==> config.mk <==
export PLATFORM = asap7
export DESIGN_NAME = mux4_rr_sched
export DESIGN_NICKNAME = d
export VERILOG_FILES = /design/src/rtl/mux4_rr_sched_pkg.sv /design/src/rtl/mux4_rr_sched_mux4.sv /design/src/rtl/mux4_rr_sched_rr_pick4.sv /design/src/rtl/mux4_rr_sched.sv
export SDC_FILE = /design/constraint.sdc
export NUM_CORES = 1
export LEC_CHECK = 0
export BUFFER_PORTS_ARGS = -buffer_cell BUFx3_ASAP7_75t_R
export CAP_MARGIN = 20
export CORE_MARGIN = 2.5
export CORE_UTILIZATION = 35
export CORNER = BC
export DETAILED_ROUTE_END_ITERATION = 8
export MAX_ROUTING_LAYER = M5
export REMOVE_ABC_BUFFERS = 1
export SYNTH_ARGS = -nofsm -noshare
export SYNTH_HDL_FRONTEND = slang
export SYNTH_SLANG_ARGS = --single-unit
==> constraint.sdc <==
# times in ps, capacitances in fF
create_clock -name Clock -period 360 [get_ports Clock]
set_clock_uncertainty 15 [all_clocks]
set_input_delay 36 -clock Clock [delete_from_list [all_inputs] [get_ports Clock]]
set_output_delay 36 -clock Clock [all_outputs]
set_load 2 [all_outputs]
==> src/rtl/mux4_rr_sched_pkg.sv <==
// Shared definitions for the round-robin scheduler around the 4:1 single-bit mux.
// Holds the FSM encoding, requester geometry and the reset value of the rotation pointer.
package mux4_rr_sched_pkg;

    localparam int N_REQ = 4;
    localparam int SEL_W = 2;

    localparam logic [0:0] ST_IDLE  = 1'b0;
    localparam logic [0:0] ST_GRANT = 1'b1;

    // Pointer starts at the top requester so requester 0 is searched first.
    localparam logic [SEL_W-1:0] LAST_RST = 2'd3;

    function automatic logic [N_REQ-1:0] onehot(input logic [SEL_W-1:0] idx);
        logic [N_REQ-1:0] one;
        one = N_REQ'(1);
        return one << idx;
    endfunction

endpackage

==> src/rtl/mux4_rr_sched_mux4.sv <==
// Team 4:1 single-bit multiplexer: f is the data line chosen by the 2-bit select.
module mux4 (
    input  logic [3:0] w,
    input  logic [1:0] s,
    output logic       f
);

    assign f = w[s];

endmodule

==> src/rtl/mux4_rr_sched_rr_pick4.sv <==
// Combinational round-robin pick over four requests, searching last+1, last+2, last+3, last.
module rr_pick4
    import mux4_rr_sched_pkg::*;
(
    input  logic [N_REQ-1:0] req,
    input  logic [SEL_W-1:0] last,
    output logic [SEL_W-1:0] pick,
    output logic             any
);

    logic [SEL_W-1:0] idx;

    // Walk the search order backwards so the earliest set position is the one left standing.
    always_comb begin
        any  = |req;
        pick = last;
        idx  = last;
        for (int k = N_REQ; k >= 1; k--) begin
            idx = last + SEL_W'(k);
            if (req[idx]) begin
                pick = idx;
            end
        end
    end

endmodule

==> src/rtl/mux4_rr_sched.sv <==
// Round-robin scheduler sharing one 4:1 mux between four serial requesters.
// Tenures are capped at MAX_HOLD cycles; f/valid trail gnt/s by one cycle.
module mux4_rr_sched
    import mux4_rr_sched_pkg::*;
#(
    parameter int MAX_HOLD = 8,
    parameter int HOLD_W   = 4
) (
    input  logic             Clock,
    input  logic             Reset,
    input  logic [N_REQ-1:0] req,
    input  logic [N_REQ-1:0] w,
    output logic [SEL_W-1:0] s,
    output logic [N_REQ-1:0] gnt,
    output logic             f,
    output logic             valid,
    output logic             busy
);

    logic [0:0]       state;
    logic [SEL_W-1:0] last;
    logic [HOLD_W-1:0] hold_cnt;

    logic [SEL_W-1:0] pick;
    logic             any;
    logic             mux_f;
    logic             in_grant;
    logic             cur_req;
    logic             hold_last;
    logic             release_now;
    logic             arbitrate;

    rr_pick4 u_pick (
        .req  (req),
        .last (last),
        .pick (pick),
        .any  (any)
    );

    mux4 u_mux (
        .w (w),
        .s (s),
        .f (mux_f)
    );

    assign in_grant    = (state == ST_GRANT);
    assign cur_req     = req[s];
    assign hold_last   = (hold_cnt == HOLD_W'(MAX_HOLD - 1));
    // Expiry and a dropped request in the same cycle collapse into one release.
    assign release_now = in_grant & (~cur_req | hold_last);
    assign arbitrate   = ~in_grant | release_now;

    // busy is the live view of the FSM state.
    assign busy = in_grant;

    always_ff @(posedge Clock or posedge Reset) begin
        if (Reset) begin
            state    <= ST_IDLE;
            gnt      <= '0;
            s        <= '0;
            last     <= LAST_RST;
            hold_cnt <= '0;
            f        <= 1'b0;
            valid    <= 1'b0;
        end else begin
            f     <= mux_f & in_grant & cur_req;
            valid <= in_grant & cur_req;
            if (arbitrate) begin
                hold_cnt <= '0;
                if (any) begin
                    state <= ST_GRANT;
                    gnt   <= onehot(pick);
                    s     <= pick;
                    last  <= pick;
                end else begin
                    state <= ST_IDLE;
                    gnt   <= '0;
                end
            end else begin
                hold_cnt <= hold_cnt + HOLD_W'(1);
            end
        end
    end

endmodule
### After elaboration in Yosys (flattened, before gate mapping)

Index checks and enable logic that the tools add are counted.

| cells by class | value |
|---|---|
| multiplexer cells | 16 |
| magnitude comparators | 4 |
| multipliers | 0 |
| bitwise gates (word level) | 8 |
| shift-type cells | 1 |
| add/sub/neg operators | 4 |
| equal/unequal tests | 1 |
| reduce and logical (&&, ||, !) cells | 2 |
| div/mod/pow operators | 0 |

Operators by type and width:

| operator | count |
|---|---|
| 2-bit by 3-bit less-than comparator with 1-bit output (second input constant) | 4 |
| 1-bit binary-select mux with 2-bit select | 5 |
| 4-bit two-way mux | 2 |
| 1-bit two-way mux | 6 |
| 2-bit two-way mux | 3 |
| 2-bit adder (second input constant) | 2 |
| 4-bit by 1-bit adder with 4-bit output (second input constant) | 1 |
| 1-bit bitwise AND | 4 |
| 4-bit by 3-bit equality test with 1-bit output (second input constant) | 1 |
| 4-bit OR reduction | 1 |
| 1-bit by 2-bit << shifter with 4-bit output (first input constant) | 1 |
| 2-bit by 1-bit adder with 2-bit output (second input constant) | 1 |
| 1-bit NOT | 2 |
| 1-bit bitwise OR | 2 |
| 2-bit AND reduction | 1 |

| word-level totals | value |
|---|---|
| register bits after elaboration | 15 |
| memories | 0 |
| bits in writable memories | 0 |
| latch bits | 0 |
| memory bits (read-only) | 0 |
| output and inout bits | 9 |
| word-level logic and storage cells | 43 |

### Depth between registers and ports, before layout

Gate-level depths: netlist (run 1).

| logic depth | value |
|---|---|
| depth after elaboration | 8 |
| depth in mapped cells | 7 |
| mapped depth without buffers | 6 |

### Modules after synthesis

A second synthesis (run 1) with hierarchy kept.

| unflattened totals | value |
|---|---|
| cells, all modules | 95 |
| area total of the unflattened synthesis | 12.874 um^2 |

By module, submodules not included:

| module | times used | area each (um^2) | cells each |
|---|---|---|---|
| mux4_rr_sched | 1 | 10.673 | 73 |
| rr_pick4 | 1 | 1.516 | 14 |
| mux4 | 1 | 0.685 | 8 |

### Worst setup path after synthesis (run 1)

Ideal clock, no wire load.

| timing path | value |
|---|---|
| kind | register -> register |
| start point | register s[0] |
| end point | register gnt[2] |
| path slack | 157.7 ps |
| library setup time | 15.5 ps |
| data required time | 329.5 ps |
| buffers on the path | 1 |
| stages on the path, launching flop included | 8 |
| data arrival time | 171.8 ps |
| cells stage by stage | DFFASRHQNx1 -> AND2x2 -> AO21x1 -> AO22x2 -> BUFx6f -> NAND2x2 -> NAND2x2 -> OAI22x1 |

| between the ends | value |
|---|---|
| longest elaborated chain between the ends | 6 |

RTL lines:

| element | line | RTL |
|---|---|---|
| from (decl) | mux4_rr_sched.sv:13 | `output logic [SEL_W-1:0] s,` |
| from (signal assigned) | mux4_rr_sched.sv:73 | `s <= pick;` |
| 1-bit binary-select mux with 2-bit select | mux4_rr_sched.sv:47 | `assign cur_req = req[s];` |
| 1-bit two-way mux (implied by the code) | mux4_rr_sched.sv:47 |  |
| 1-bit NOT | mux4_rr_sched.sv:50 | `assign release_now = in_grant & (~cur_req \| hold_last);` |
| 1-bit bitwise OR | mux4_rr_sched.sv:50 |  |
| 1-bit bitwise AND | mux4_rr_sched.sv:50 |  |
| 1-bit bitwise OR | mux4_rr_sched.sv:51 | `assign arbitrate = ~in_grant \| release_now;` |
| to (signal assigned) | mux4_rr_sched.sv:72 | `gnt <= onehot(pick);` |
| to (decl) | mux4_rr_sched.sv:14 | `output logic [N_REQ-1:0] gnt,` |

No other way between the ends. The select of a mux whose other input is x is not followed.
A chain may end at the register's enable or synchronous reset.

### Worst setup path in the final report (run 1)

Same ends and word-level chain as after synthesis.

==> metrics.cfg, run 1 <==
[floorplan]
ios = 19
design.die.area_um2 = 118
core_area_um2 = 31.2
start_util = 0.386
dieWidth_um = 10.9
die_y_um = 10.9
rows = 20

[setup_path]
start_kind = flop
worstSetupPathType = flop to flop
cp_num_buf_inv = 0
cp_cell_sequence = AND2x2 > AO21x1 > AO22x2 > NAND2x2 > NAND2x2 > OAI22x1
critPathMaxStageDelay_ps = 59
path_max_fanout = 8
cp_top_family = simple AND/OR/NAND/NOR gates
endpoint_kind = flop
crit_arrival_ps = 217
path_common_cell = NAND2x2
slowest_stage = DFFASRHQNx1
critPathRequiredTime_ps = 363

[clock_network]
cts_buffers = 3
insertion_delay_ps = 31
clock-sinks = 15
root_buffer = BUFx2
ctsHtreeMaxLevel = 1
postCtsSetupRepairBufs = 0
tritoncts = done
path_clk_slew_ps = 19
cts_resized = 0
hold_buffers = 0
cts.path.max_buffers = 2

[yosys]
ys_types = 23
ys_seq_elements = 15
synth_area_leader_cell = DFFASRHQNx1
synth_cells = 83
netlist_top_cells_area = DFFASRHQNx1, AND2x2, INVx1
yosys_warnings = 1
seq_area_frac_synth = 0.472
synth_area_um2 = 12.0
yosysTopAreaCellShare = 0.472
synth_area_per_cell_um2 = 0.145

[finish]
n_antenna_cell = 0
drive_gt1_frac = 0.393
nets = 128
final_cell_area_um2 = 15.5
area_growth_pct = 28.5

[outcome]
status = complete, no violations

[route]
ant_nets = 0
wl_m4_um = 14
drc = 0
first_pass_iters = 2
wl_m2_um = 81
vias_per_cell = 5.29
drtIter0Drc = 32
m3_length_um = 114
totalWireLength_um = 224
avgRoutedWirePerCell_um = 1.43
vias = 831

[power_and_ir_drop]
irDropWorstVdd_mv = 7.26
p_leak_uw = 0.00722
power_density_nw_per_um2 = 21900

[timing]
setup_viol = 0
post-route-min-period_ps = 213
rsz0062_at_grt = false
fin_setup_tns_ps = 0
fmax_mhz = 4690
slew_viol_final = 0
slew_headroom = 0.704
worst_pin_slew_ps = 94.7
finalHoldViolations = 0
fin_crit_sh = 0.593

[placement]
io_buffers = 18
gp_congestion = 0.458
dp_hpwl_um = 187
dpl_cell_area_um2 = 15.2

[grt]
grt_pass1_vias = 769
grt_util_all_layers = 0.0314
grt_remaining_overflow = 0
grt_pass1_wl_um = 369
grt_max_degree = 16

[min_path]
min_path_type = input pin to asynchronous set/reset pin

[job]
cap_violations = 0

-- layer usage --
metal | track usage | share of wire
M3 | 0.0474 | 0.51
M2 | 0.0456 | 0.36
M7 | - | 0
M5 | 0.0128 | 0.063
M6 | - | 0
M4 | 0.0120 | 0.063
-- worst register-to-register path: cells and delay by family, from the launching register on --
family,cells,stage delay (ps)
simple gates,3,71
compound gates,3,55
flops,1,59
-- cell families after synthesis --
logic type / count (synthesis) / synth area share
flip-flops: 15 / 0.472
other: 1 / 0.00363
AND/OR/NAND/NOR: 25 / 0.212
AO/OA/AOI/OAI: 24 / 0.225
buffers and inverters: 17 / 0.0738
XOR/XNOR: 1 / 0.0133
-- worst paths after layout --
kind | startpoint | to | slack, ps | cells after the start
worst max-delay path | s[0] | gnt[2] | 147 | 6
worst min-delay path | Reset | hold_cnt[1] | 7 | 2
worst max register to register | s[0] | gnt[2] | 147 | 6
worst min register to register | gnt[0] | gnt[0] | 24 | 1
max in group asynchronous | Reset | last[0] | 281 | 2
min in group Clock | w[1] | f | 19 | 3
-- report_power, final --
part,switching [uW],internal [uW]
Clock,19.7,14.8
Sequential,26.6,88.5
Combinational,93.7,95.0
Total,140,198
-- per-stage QoR --
| stage | util | setup WS [ps] | total power, uW | instances | hold WS [ps] |
|---|---|---|---|---|---|
| 4_1_cts | 0.496 | 148 | 342 | 157 | 7.83 |
| 3_3_place_gp | 0.486 | 153 | 306 | 153 | 23.8 |
| 6_report | 0.496 | 147 | 338 | 157 | 7.08 |
| 5_1_grt | 0.496 | 142 | 352 | 157 | 8.51 |
| 3_5_place_dp | 0.486 | 151 | 307 | 153 | 23.4 |
| 2_1_floorplan | - | 161 | 267 | 95 | 22.3 |
-- registers in the layout, indices dropped and copies added, names as in the netlist --
| signal | count |
|---|---|
| valid | 1 |
| f | 1 |
| s | 2 |
| hold_cnt | 4 |
| busy | 1 |
| last | 2 |
| gnt | 4 |
-- synth_stat cells, drive strengths merged --
library cell,count
AO21,5
XOR2,1
TIEHI,1
OR4,1
OAI22,4
OAI21,2
INV,15
DFFASRHQN,15
OA211,2
OR2,2
BUF,2
AND2,7
NAND2,8
NOR2,1
AO22,1
OA21,6
AOI21,4
AND3,4
OR3,2
-- area by class of cell --
| cell class | instances | area (um2) |
|---|---|---|
| Multi-Input combinational cell | 50 | 5.42 |
| Timing Repair Buffer | 18 | 1.57 |
| Tap cell | 40 | 1.17 |
| Sequential cell | 15 | 5.69 |
| Clock buffer | 4 | 0.292 |
| Tie cell | 15 | 0.656 |
| Inverter | 15 | 0.671 |
| Fill cell | 180 | 15.7 |
-- cell usage in the layout (no fill, tap or decap) --
cell and count:
NAND2x2 2, OR3x1 2, INVx1 14, AND3x1 2, OAI22x1 4, BUFx3 18
AOI21x1 4, AO21x1 5, AND2x2 7, OR4x1 1, OAI21x1 2, AND3x4 2
NAND2x1 6, TIEHIx1 15, OA211x2 2, INVx2 1, OR2x2 2, OA21x2 6
DFFASRHQNx1 15, NOR2x1 1, BUFx2 4, XOR2x2 1, AO22x2 1
Note: power is estimated with default switching activity, not from simulation.
==> inputs of run 2 (changes only) <==
--- a/config.mk
+++ b/config.mk
@@ -5,6 +5,7 @@
 export SDC_FILE = /design/constraint.sdc
 export NUM_CORES = 1
 export LEC_CHECK = 0
+export ABC_AREA = 1
 export BUFFER_PORTS_ARGS = -buffer_cell BUFx3_ASAP7_75t_R
 export CAP_MARGIN = 20
 export CORE_MARGIN = 2.5
==> constraint.sdc (replaced) <==
# times in ps, capacitances in fF
create_clock -name Clock -period 170 [get_ports Clock]
set_clock_uncertainty 15 [all_clocks]
set_input_delay 17 -clock Clock [delete_from_list [all_inputs] [get_ports Clock]]
set_output_delay 17 -clock Clock [all_outputs]
set_load 2 [all_outputs]
==> run 2 against run 1 <==
The flow now finishes with violations (setup timing). Largest power group unchanged. Critical path type unchanged. Critical endpoint is now gnt[3]. Routed wire length is 29% higher. Area after synthesis grew 19%. Cell area increased by 32%. Critical path depth is 2 higher.
==> metrics.cfg, run 2 <==
[clock_network]
ctsHtreeMaxLevel = 1
insertion_delay_ps = 32
tritoncts = done
cts.path.max_buffers = 2
clock-sinks = 15
path_clk_slew_ps = 21
cts_buffers = 3
root_buffer = BUFx2

[grt]
grt_util_all_layers = 0.0369
grt_max_degree = 16
grt_pass1_vias = 1033
grt_pass1_wl_um = 472
grt_remaining_overflow = 0

[timing]
slew_viol_final = 0
post-route-min-period_ps = 196
worst_slack_ps = -26.3
fin_crit_sh = 1.15
finalHoldViolations = 0
rsz0062_at_grt = true
timing.hold.ws_ps = 5.85
fmax_mhz = 5090
fin_setup_tns_ps = -195
slew_headroom = 0.673
setup_viol = 8
worst_pin_slew_ps = 105

[yosys]
synth_ff_type = DFFASRHQNx1
synth_common_cells = INVx1, NAND2x1, DFFASRHQNx1, OAI21x1, NOR2x1
synth_area_per_cell_um2 = 0.129
seq_area_frac_synth = 0.398
synth_cells = 111
yosys_warnings = 1
ys_types = 22
synth_area_um2 = 14.3
async_flop_share = 1.00
netlist_top_cells_area = DFFASRHQNx1, OAI21x1, NAND2x1
ys_seq_elements = 15
synth_area_leader_cell = DFFASRHQNx1
yosysTopAreaCellShare = 0.398
yosysMostFrequentCell = INVx1

[floorplan]
rows = 22
ios = 19
design.die.area_um2 = 130
die_y_um = 11.4
core_area_um2 = 37.5
dieWidth_um = 11.4
start_util = 0.380

[finish]
area_growth_pct = 42.8
final_cells = 212
fill_cells = 204
mostFrequentLayoutCells = BUFx3, INVx1, NAND2x1
drive_gt1_frac = 0.411
nets = 179
utilization = 0.543
reg_top3 = gnt (4), hold_cnt (4)
n_antenna_cell = 0
layout.cells.most_common = BUFx3

[outcome]
status = finished with violations
violations = setup timing

[power_and_ir_drop]
p_sw_uw = 534
sw_frac_of_total = 0.436
p_leak_uw = 0.0108
p_comb_frac = 0.723
power_density_nw_per_um2 = 60100
power_frac_clock = 0.088
seqPwrFrac = 0.189
irDropWorstVdd_mv = 13.4
p_int_uw = 691

[setup_path]
worstSetupPathType = flop to flop
crit_arrival_ps = 201
cp_top_family = flip-flops
endpoint_kind = flop
slowest_stage = DFFASRHQNx1
worst-r2r-cell-count = 8
path_max_fanout = 5
critPathMaxStageDelay_ps = 48
cp_num_buf_inv = 1
reg2reg_slack_ps = -26
start_kind = flop
rr_startpoint = last[0]
cp_cell_sequence = BUFx6f > XOR2x2 > OAI21x1 > NAND2x2 > NOR2x1 > AOI21x1 > NAND2x2 > OAI21x1
critPathRequiredTime_ps = 175
rr_endpoint = gnt[3]

[route]
totalWireLength_um = 289
vias = 1064
drc = 0
drtIter0Drc = 13
ant_nets = 0
vias_per_cell = 5.02
avgRoutedWirePerCell_um = 1.36
first_pass_iters = 2

[min_path]
min_path_type = input pin to flop
worstHoldStart = w[1]
min_to = f
min_path_cells = 4

[job]
cap_violations = 0

[placement]
dp_hpwl_um = 236
dp_slack_ps = -29.7
placed_cells = 200
io_buffers = 18
gp_congestion = 0.538

[run 2: cell type report]
type | count | area (um2) | share of cell area
clock buffers | 4 | 0.452 | 0.0222
inverters | 24 | 1.18 | 0.0579
multi-input cells | 68 | 7.28 | 0.357
flip-flops and latches | 15 | 5.69 | 0.279
well taps | 44 | 1.28 | 0.0629
tie cells | 15 | 0.656 | 0.0322
repair buffers | 42 | 3.85 | 0.189
[run 2: how the worst max path moves through the flow]
| stage | to | cells past startpoint | start |
|---|---|---|---|
| finish | gnt[3] | 8 | last[0] |
| CTS | last[0] | 6 | last[1] |
| global placement | last[0] | 8 | last[0] |
| detailed placement | last[0] | 8 | last[0] |
| floorplan | gnt[3] | 7 | last[0] |
| global route | s[0] | 8 | last[0] |
[run 2: stage by stage]
stage	total power (uW)	area, um2
after floorplan	820	14.6
after global placement	1050	19.0
after detailed placement	1050	19.0
after CTS	1200	20.0
after global routing	1270	20.4
final	1220	20.4
[run 2: power by group through the flow]
stage | Sequential (uW) | Clock [uW] | Combinational [uW]
6_report | 231 | 108 | 885
5_1_grt | 235 | 115 | 924
4_1_cts | 230 | 110 | 857
3_5_place_dp | 233 | 0 | 818
3_3_place_gp | 233 | 0 | 813
2_1_floorplan | 271 | 0 | 549
[run 2: per-layer routing]
layer	wire length (um)	GRT usage	vias to the layer above
M1	-	-	437
M5	9	0.00584	0
M7	0	-	-
M4	23	0.0168	9
M2	123	0.0640	579
M6	0	-	0
M3	133	0.0519	39
[run 2: logic make-up (layout without fill, tap and decap cells)]
group	Yosys count	in the layout	synth area share
AND/OR/NAND/NOR	37	37	0.242
buffers and inverters	27	70	0.101
AO/OA/AOI/OAI	27	27	0.210
other	1	15	0.00306
XOR/XNOR	4	4	0.0449
flip-flops	15	15	0.398
[run 2: repair_timing]
action,in CTS,in global routing
setup endpoints to repair,8,11
setup buffers,3,0
hold endpoints to repair,14,0
gates resized for setup,3,8
gates cloned,0,1
hold buffers,4,0
pin swaps,6,7
[run 2: tightest hold or removal path: stages]
cell	delay (ps)
BUFx3	10
OA21x2	15
OA21x2	10
OA21x2	15
